==> src/rtl/mem_arbiter.sv <==
// Single-port memory arbiter between instruction fetch and data access.
// Optional fetch aging (anti-starvation) is built when MEM_ARB_AGE_EN is defined.
module mem_arbiter #(
    parameter int AW      = 16,
    parameter int DW      = 16,
    parameter int AGE_MAX = 3
) (
    input  logic          clk,
    input  logic          rst,
    input  logic          if_req,
    input  logic [AW-1:0] if_addr,
    output logic [DW-1:0] if_rdata,
    output logic          if_done,
    output logic          if_stall,
    input  logic          d_re,
    input  logic          d_we,
    input  logic [AW-1:0] d_addr,
    input  logic [DW-1:0] d_wdata,
    output logic [DW-1:0] d_rdata,
    output logic          d_done,
    output logic          d_stall,
    output logic          mem_en,
    output logic          mem_we,
    output logic [AW-1:0] mem_addr,
    output logic [DW-1:0] mem_wdata,
    input  logic [DW-1:0] mem_rdata,
    input  logic          mem_rdy
);

    typedef enum logic [1:0] {
        IDLE,
        FETCH,
        DATA
    } state_t;

    state_t state;
    state_t state_nx;
    logic   grant_f;
    logic   grant_d;
    logic   finish;
    logic   d_req;
    logic   f_req;
    logic   age_hit;

    if (AGE_MAX < 1) begin : g_bad_age
        $error("AGE_MAX must be at least 1");
    end

    // A requester whose done is high this cycle is still holding the old request
    assign d_req    = (d_re | d_we) & ~d_done;
    assign f_req    = if_req & ~if_done;
    assign if_stall = if_req & ~if_done;
    assign d_stall  = (d_re | d_we) & ~d_done;
    assign mem_en   = (state != IDLE);

`ifdef MEM_ARB_AGE_EN
    localparam int AGW = $clog2(AGE_MAX + 1);
    localparam logic [AGW-1:0] AGE_TOP = AGW'(AGE_MAX);

    logic [AGW-1:0] age;

    assign age_hit = (age == AGE_TOP);

    always_ff @(posedge clk or negedge rst) begin
        if (!rst) begin
            age <= '0;
        end else if (grant_f) begin
            age <= '0;
        end else if (grant_d && if_req && !age_hit) begin
            age <= age + AGW'(1);
        end
    end
`else
    assign age_hit = 1'b0;
`endif

    always_comb begin
        state_nx = state;
        grant_f  = 1'b0;
        grant_d  = 1'b0;
        finish   = 1'b0;
        unique case (state)
            IDLE: begin
                if (age_hit && f_req) begin
                    grant_f  = 1'b1;
                    state_nx = FETCH;
                end else if (d_req) begin
                    grant_d  = 1'b1;
                    state_nx = DATA;
                end else if (f_req) begin
                    grant_f  = 1'b1;
                    state_nx = FETCH;
                end
            end
            FETCH, DATA: begin
                if (mem_rdy) begin
                    finish   = 1'b1;
                    state_nx = IDLE;
                end
            end
            default: state_nx = IDLE;
        endcase
    end

    always_ff @(posedge clk or negedge rst) begin
        if (!rst) begin
            state <= IDLE;
        end else begin
            state <= state_nx;
        end
    end

    always_ff @(posedge clk or negedge rst) begin
        if (!rst) begin
            mem_we    <= 1'b0;
            mem_addr  <= '0;
            mem_wdata <= '0;
            if_rdata  <= '0;
            d_rdata   <= '0;
            if_done   <= 1'b0;
            d_done    <= 1'b0;
        end else begin
            if_done <= finish && (state == FETCH);
            d_done  <= finish && (state == DATA);
            // Write wins if both strobes are raised together
            if (grant_d) begin
                mem_addr  <= d_addr;
                mem_wdata <= d_wdata;
                mem_we    <= d_we;
            end else if (grant_f) begin
                mem_addr <= if_addr;
                mem_we   <= 1'b0;
            end
            if (finish && (state == FETCH)) begin
                if_rdata <= mem_rdata;
            end
            if (finish && (state == DATA) && !mem_we) begin
                d_rdata <= mem_rdata;
            end
        end
    end

    illegal_rw: assert property (
        @(posedge clk) disable iff (!rst) !(d_re && d_we)
    );

    one_done: assert property (
        @(posedge clk) disable iff (!rst) !(if_done && d_done)
    );

endmodule

==> config.mk <==
export PLATFORM = ihp-sg13g2
export DESIGN_NAME = mem_arbiter
export DESIGN_NICKNAME = d
export VERILOG_FILES = /design/src/rtl/mem_arbiter.sv
export SDC_FILE = /design/constraint.sdc
export NUM_CORES = 1
export LEC_CHECK = 0
export ABC_CLOCK_PERIOD_IN_PS = 1350
export BUFFER_PORTS_ARGS = -buffer_cell sg13g2_buf_2
export CAP_MARGIN = 20
export CORE_UTILIZATION = 40
export CTS_BUF_LIST = sg13g2_buf_8
export DETAILED_ROUTE_END_ITERATION = 16
export PLACE_DENSITY = 0.78
export SKIP_CTS_REPAIR_TIMING = 1
export SYNTH_ARGS = -nofsm -noshare
export SYNTH_HDL_FRONTEND = slang
export SYNTH_SLANG_ARGS = --single-unit
==> constraint.sdc <==
create_clock -name clk -period 1.35 [get_ports clk]
set_clock_uncertainty 0.05 [all_clocks]
set_input_delay 0 -clock clk [delete_from_list [all_inputs] [get_ports clk]]
set_output_delay 0 -clock clk [all_outputs]
set_load 0.01 [all_outputs]
Word level (Yosys, flattened, before mapping)
Index checks and enable logic that the tools add are counted.
{ "word_totals": {"input_bits": 70, "rom_bits": 0, "ff_bits": 69, "wordCells": 41, "ramBits": 0, "n_memories": 0, "latchBits": 0} }
{ "op_classes": {"n_eq_ne": 4, "order_cmp": 0, "div": 0, "bitwise_logic": 5, "addsub": 0, "n_mux": 15, "shifts": 0, "mul": 0, "n_reduce_logical": 9} }
{ "op_table": {"columns": ["operator", "count"], "rows": [
  ["$mux 16", 2],
  ["$mux 1", 9],
  ["$mux 2", 3],
  ["$pmux 2 s2", 1],
  ["$reduce_bool 2->1", 2],
  ["$logic_and 1x1->1", 3],
  ["$ne 3x3->1 const B", 1],
  ["$and 1x1->1", 2],
  ["$eq 2x1->1 const B", 1],
  ["$eq 2x2->1 const B", 1],
  ["$logic_not 2->1", 1],
  ["$ne 2x2->1 const B", 1],
  ["$not 1->1", 2],
  ["$reduce_and 2->1", 1],
  ["$reduce_or 2->1", 1],
  ["$logic_not 1->1", 1],
  ["$or 1x1->1", 1]
]} }

Longest topological paths before layout
Gate-level depths: netlist of the first run.
{ "logic_depth": {"ltp_word": 7, "depth_mapped": 6, "depth_no_buf": 4} }

Worst setup path before layout of the first run
No wires, ideal clock.
{ "synth_timing": {"path_kind": "reg-to-reg", "startpoint": "register state[1]", "endpoint": "register mem_wdata[0]", "t_required_ns": 1.178, "period_less_slack_ns": 1.027, "setup_time_ns": 0.122, "path_stages_with_launch": 6, "slack_ns": 0.323, "arrival_time_ns": 0.855, "cell_sequence": "dfrbpq_1 or2_2 nor3_1 buf_2 buf_8 mux2_1"} }
{ "synth_via": {"elab_chain_cells": 2} }
{ "synth_lines": {"columns": ["element", "line_no", "source"], "rows": [
  ["from (decl)", "36", "state_t state;"],
  ["from (signal assigned)", "109", "state <= state_nx;"],
  ["$logic_not 2->1", "82", "unique case (state)"],
  ["$mux 1", "82", null],
  ["to (signal assigned)", "128", "mem_wdata <= d_wdata;"],
  ["to (decl)", "25", "output logic [DW-1:0] mem_wdata,"]
]} }
Every way passes these cells.
A chain may end at the register's enable or synchronous reset.

Worst setup path in the final report of the first run
{ "layout_timing": {"startpoint": "register state[1]", "endpoint": "register mem_addr[15]"} }
{ "layout_via": {"elab_chain_cells": 3, "word_cells_on_any_way": 5} }
{ "layout_lines": {"columns": ["element", "line_no", "source"], "rows": [
  ["$logic_not 2->1 *", "82", null],
  ["$mux 1", "82", null],
  ["$mux 16 or $reduce_bool 2->1 (tied branches)", null, null],
  ["to (signal assigned)", "127", "mem_addr <= d_addr;"],
  ["to (signal assigned)", "131", "mem_addr <= if_addr;"],
  ["to (decl)", "24", "output logic [AW-1:0] mem_addr,"]
]} }
Every way passes the cells marked *; elsewhere a longest branch is shown, timed or not.

==> summary.md, run 1 <==
| Metric | Value |
|---|---|
| Run status | complete, but fails checks |
| Failing checks | fanout limit |
| Max Cap Viol | 0 |
| Maximum vdd drop | 11.4 mV |
| Root Driver | buf_8 |
| Clock period minus worst slack | 1.18 ns |
| Inserted Clock Buffers | 17 |
| Netlist cell types | 22 |
| Unrepaired setup endpoints after global routing | false |
| Cell Chain, Critical Path | or2_2, nand2b_2, buf_4, mux2_2, mux2_1 |
| Number of buffers added on ports | 139 |
| Metal4 WL | 152 um |
| FP Rows | 29 |
| Final instance area | 0.00781 mm2 |
| Final net count | 470 |
| # diodes | 0 |
| R2R depth | 5 |
| Pleak | 366 nW |
| Core area | 0.0125 mm2 |
| Clk pwr share | 17.6% |
| Initial core utilization | 42.0% |
| Final setup vio count | 0 |
| Slew margin rel. | 88.7% |
| Worst r2r src | state[1] |
| Max Clk Rate | 0.849 GHz |
| Vias | 2122 |
| Buf/Inv on CP | 1 |
| Drt pass-1 iters | 4 |
| Setup TNS | 0 ns |
| Syn Inst Count | 179 |
| Post-synth net total | 249 |
| Hold_sp | if_addr[10] |
| Highest net fanout along the worst path | 8 |
| Worst setup path startpoint | state[1] |
| Vias in the first global route | 2161 |
| Final Hold Fails | 0 |
| Post-DP HPWL | 8910 um |
| Yosys warnings | 1 |
| Largest cells by area after synthesis | dfrbpq_1, mux2_1, mux2_2 |
| H-Tree Depth | 4 |
| WL Metal2 | 7020 um |
| Post-route ant nets | 0 |
| Detailed Route Iter0 Violations | 90 |
| CTS tree | done |
| Largest net degree at the start of global routing | 17 |
| Comb pwr share | 30.6% |
| Switching share of power | 22.3% |
| Area grow syn2layout | 49.1% |
| Post-Syn Area | 0.00523 mm2 |
| DRC Markers | 0 |
| Initial antenna violation count | 0 |
| Critical Path Stages | 5 |
| Cell taking the most area after synthesis | dfrbpq_1 |
| Total internal power | 6.69 mW |
| Switch Pwr | 1.92 mW |
| Dpl cells | 330 |
| Clock sink total | 69 |
| Worst Setup EP | mem_addr[15] |
| Sequential power share | 51.8% |
| Synth top area share | 64.6% |
| Share of cells above drive strength 1 | 43.5% |
| Routability congestion estimate from global placement | 0.550 |
| Max-fanout violation count | 1 |
| Slew Viols, Final | 0 |
| Total gr overflow | 0 |
| Worst-skew pair later-pin latency | 0.22 ns |
| Worst Tran Pin Value | 0.283 ns |
| Crit-path max cell delay | 0.21 ns |
| Crit. End Element | flip-flop |
| Most frequent cell after synthesis | mux2_1 |
| Hold crit path type | input pin to flip-flop |
| Post-synth top cells | mux2_1, dfrbpq_1, mux2_2 |
| Die height | 149 um |
| Final Core Density | 62.6% |
| Die area | 0.0223 mm2 |
| Crit path launch type | flip-flop |
| Cell Area, Placed | 0.00651 mm2 |
| Final period util | 87.3% |
| Sequential share of the synthesized area | 64.6% |
| Top FF cell, synth | dfrbpq_1 |
| Worst-path clk slew | 0.03 ns |
| Critical path's slowest cell | nand2b_2 |
| Post-Layout Cell Count | 409 |
| Worst EP required | 1.40 ns |
| DRT Wirelength | 12400 um |
| Delay-heaviest family, CP | simple AND/OR/NAND/NOR gates |
| Flop-to-flop setup slack | 0.17 ns |
| First-pass GRT wire length | 16000 um |
| Clock buffer depth | 2 |
| Post-synthesis area per instance | 29.2 um2 |
| Ratio of routed vias to standard cells | 5.19 |
| Crit path kind | flip-flop to flip-flop |
| Crit path DAT | 1.23 ns |
| Pwr dens | 1100 mW/mm2 |
| Register bit total from synthesis | 69 |
| Total power | 8.61 mW |
| Overall Global Routing Usage | 6.72% |
| Metal3 wire len | 5180 um |
| Die Wd | 149 um |
| N_taps | 0 |
| DR WL/cell | 30.2 um |
| I/O pin cnt | 140 |
| Reg-to-reg critical path endpoint | mem_addr[15] |
==> placed cells by master (no fill, tap or decap) <==
cell and instances:
inv_1 14, nand2b_2 1, nand3b_1 1, nand3_1 1, dlygate4sd3_1 51, or2_1 1, dfrbpq_1 69, a21oi_1 1
nor2_1 2, and3_1 1, buf_4 1, buf_1 11, mux2_1 73, buf_8 19, buf_2 147, nor3_1 1
nor2b_1 1, or2_2 1, nor2b_2 1, o21ai_1 1, nand2_1 2, mux2_2 8, nand2b_1 1
==> worst min-delay path by stage <==
| stage | endpoint | cells after the start | slack, ns |
|---|---|---|---|
| detailed placement | mem_we | 3 | 0.13 |
| global placement | mem_we | 3 | 0.12 |
| CTS | mem_we | 3 | -0.11 |
| floorplan | if_stall | 1 | 0.03 |
| global route | mem_addr[11] | 3 | 0.001 |
| finish | mem_addr[10] | 3 | 0.01 |
==> layout make-up <==
class / count / area (um2)
clock buffer: 17 / 401
fill: 590 / 4660
timing repair buffer: 212 / 2310
inverter: 3 / 16.3
multi-input combinational: 97 / 1640
clock inverter: 11 / 59.9
sequential: 69 / 3380
==> metal layers <==
layer	global-route usage, %	vias up	part of all wire [%]
Metal1	-	1141	-
Metal2	16.7	963	57
Metal3	10.8	18	42
Metal4	0	0	1.2
Metal5	0	-	0
==> state kept, by name, summed over array words and instances (netlist names) <==
name / cells
d_done: 1
mem_addr: 16
mem_we: 1
if_done: 1
d_rdata: 16
mem_wdata: 16
state: 2
if_rdata: 16
==> power by group through the flow <==
stage / Clock [mW] / Combinational, mW / Sequential [mW]
final: 1.52 / 2.63 / 4.46
after global routing: 1.63 / 2.84 / 4.55
after CTS: 1.54 / 2.56 / 4.46
after detailed placement: 0 / 2.54 / 4.48
after global placement: 0 / 2.51 / 4.46
after floorplan: 0 / 1.37 / 4.62
==> worst reg2reg max path: stages, from the launching register on <==
cell and delay, ns:
dfrbpq_1 0.20, or2_2 0.16, nand2b_2 0.21, buf_4 0.16, mux2_2 0.16, mux2_1 0.12
==> cells by family (layout without fill, tap and decap cells) <==
family | count (synthesis) | count (layout) | share of synthesized area, %
muxes | 81 | 81 | 28.4
DFF | 69 | 69 | 64.6
buffers and inverters | 13 | 243 | 4.09
and+or+nand+nor | 14 | 14 | 2.63
AOI/OAI and AO/OA | 2 | 2 | 0.347
==> stage by stage <==
stage | setup WS (ns) | hold slack, ns
6_report | 0.172 | 0.0108
5_1_grt | 0.0978 | 0.00111
4_1_cts | 0.167 | -0.105
3_5_place_dp | 0.165 | 0.130
3_3_place_gp | 0.213 | 0.123
2_1_floorplan | 0.323 | 0.0338
Note: power is estimated with default switching activity, not from simulation.
==> inputs of run 2 (changes only) <==
--- a/config.mk
+++ b/config.mk
@@ -11,7 +11,8 @@
 export CORE_UTILIZATION = 40
 export CTS_BUF_LIST = sg13g2_buf_8
 export DETAILED_ROUTE_END_ITERATION = 16
-export PLACE_DENSITY = 0.78
+export PLACE_DENSITY = 0.7
+export SETUP_SLACK_MARGIN = 0.02
 export SKIP_CTS_REPAIR_TIMING = 1
 export SYNTH_ARGS = -nofsm -noshare
 export SYNTH_HDL_FRONTEND = slang
==> run 2 against run 1 <==
Compared with the run above:
- the flow still finishes with violations (fanout limit)
- fmax decreased by 2.2%
- critical path depth unchanged
- cell count increased by 1.5%
- first-iteration DRC count up 33%
- utilization increased by 0.68 points
- hold slack better by 0.0032 ns
- die area unchanged
- design area rose by 1.1%
- clock power hardly changed
- combinational power about the same
- critical endpoint is now mem_addr[3]
- wire length down 2.2%
==> summary.md, run 2 (same netlist as run 1, synthesis figures left out) <==
| Metric | Value |
|---|---|
| Run status | complete, but fails checks |
| Failing checks | fanout limit |
| Root Driver | buf_8 |
| Unrepaired setup endpoints after global routing | false |
| H-Tree Depth | 4 |
| Crit-path max cell delay | 0.20 ns |
| Most common cell after layout, fill and taps aside | buf_2 |
| Crit path kind | flip-flop to flip-flop |
| Worst-skew pair later-pin latency | 0.22 ns |
| Post-DP HPWL | 8720 um |
| Final net count | 476 |
| Cell Area, Placed | 0.00655 mm2 |
| Slew margin rel. | 90.1% |
| Area grow syn2layout | 50.7% |
| DRC Markers | 0 |
| Most frequent cells in the layout | buf_2, mux2_1, dfrbpq_1 |
| Final period util | 89.3% |
| Clock buffer depth | 2 |
| Highest net fanout along the worst path | 8 |
| Worst-path clk slew | 0.03 ns |
| Routability congestion estimate from global placement | 0.544 |
| Filler cells | 591 |
| Slew Viols, Final | 0 |
| Ratio of routed vias to standard cells | 5.16 |
| Maximum vdd drop | 17.7 mV |
| Initial antenna violation count | 0 |
| Die Wd | 149 um |
| Crit. End Element | flip-flop |
| Crit path DAT | 1.25 ns |
| FP Rows | 29 |
| Share of cells above drive strength 1 | 42.7% |
| Worst r2r src | state[1] |
| Final instance area | 0.00789 mm2 |
| Max-fanout violation count | 1 |
| Final Hold Fails | 0 |
| Overall Global Routing Usage | 6.61% |
| Die area | 0.0223 mm2 |
| Setup TNS | 0 ns |
| Initial core utilization | 42.0% |
| Sequential power share | 51.9% |
| Drt pass-1 iters | 4 |
| Clk pwr share | 17.5% |
| Total gr overflow | 0 |
| Total internal power | 6.71 mW |
| Multi-input logic area | 0.00164 mm2 |
| N_taps | 0 |
| Cell Chain, Critical Path | or2_2, nand2b_2, buf_2, mux2_2, mux2_1 |
| DRT Wirelength | 12100 um |
| Buf/Inv on CP | 1 |
| Clock period minus worst slack | 1.20 ns |
| DR WL/cell | 29.1 um |
| Vias | 2143 |
| Largest net degree at the start of global routing | 17 |
| Pwr dens | 1090 mW/mm2 |
| Delay-heaviest family, CP | simple AND/OR/NAND/NOR gates |
| I/O pin cnt | 140 |
| Comb pwr share | 30.6% |
| Post-route ant nets | 0 |
| Critical path's slowest cell | dfrbpq_1 |
| Register area | 0.00338 mm2 |
| Worst Tran Pin Value | 0.249 ns |
| Core area | 0.0125 mm2 |
| Number of buffers added on ports | 139 |
| Clock sink total | 69 |
| Final setup vio count | 0 |
| Pleak | 362 nW |
| # diodes | 0 |
| Worst setup path startpoint | state[1] |
| Switch Pwr | 1.92 mW |
| Hold crit path type | input pin to flip-flop |
| Hold_sp | if_addr[7] |
| Die height | 149 um |
| Vias in the first global route | 2206 |
| Crit path launch type | flip-flop |
| Detailed Route Iter0 Violations | 120 |
| Inserted Clock Buffers | 17 |
| Switching share of power | 22.2% |
| Max Cap Viol | 0 |
| First-pass GRT wire length | 15700 um |
| CTS tree | done |
| Max Clk Rate | 0.830 GHz |
| Worst EP required | 1.40 ns |
-- run 2: cell count changes in the layout (fill, tap and decap cells not counted), sizes merged --
cell	change
buf	+3
dlygate4sd3	+3
-- run 2: metrics by stage --
| step | setup slack [ns] | power (mW) | std cells | utilization, % | hold WS, ns |
|---|---|---|---|---|---|
| 6_report | 0.145 | 8.63 | 415 | 63.3 | 0.0140 |
| 5_1_grt | 0.0722 | 9.05 | 415 | 63.3 | 0.00557 |
| 4_1_cts | 0.145 | 8.58 | 361 | 56.2 | -0.0981 |
| 3_5_place_dp | 0.158 | 7.05 | 333 | 52.5 | 0.129 |
| 3_3_place_gp | 0.191 | 7.00 | 333 | 52.5 | 0.125 |
| 2_1_floorplan | 0.323 | 5.99 | 179 | - | 0.0338 |
-- run 2: power groups by stage --
stage                     Combinational (mW)  Clock (mW)  Sequential (mW)
after global placement                  2.53           0             4.47
after CTS                               2.57        1.53             4.47
final                                   2.64        1.51             4.48
after detailed placement                2.57           0             4.48
after global routing                    2.85        1.62             4.58
after floorplan                         1.37           0             4.62
-- run 2: worst paths after layout --
kind | to | slack [ns] | cells past startpoint
worst max-delay path | mem_addr[3] | 0.15 | 5
worst min-delay path | mem_addr[7] | 0.01 | 3
worst max register to register | mem_addr[3] | 0.15 | 5
worst min register to register | state[1] | 0.24 | 1
max in group asynchronous | if_rdata[10] | 0.48 | 4
min in group asynchronous | d_rdata[3] | 0.35 | 2
-- run 2: area by class of cell --
type / count / share of cell area [%]
clock inverters: 11 / 0.759
inverters: 3 / 0.207
clock buffers: 17 / 5.08
multi-input cells: 97 / 20.8
flip-flops and latches: 69 / 42.8
repair buffers: 218 / 30.3
-- run 2: worst reg2reg max path, delay by kind of cell (launching register included) --
family	cells	stage delay, ns
simple gates	2	0.35
flops	1	0.20
buf+inv	1	0.19
mux	2	0.28
-- run 2: per-layer routing --
layer | vias up | GRT usage, % | routed length (um)
Metal1 | 1153 | - | -
Metal2 | 990 | 15.1 | 6800
Metal3 | 0 | 11.7 | 5290
Metal4 | 0 | 0 | 0
Metal5 | - | 0 | 0
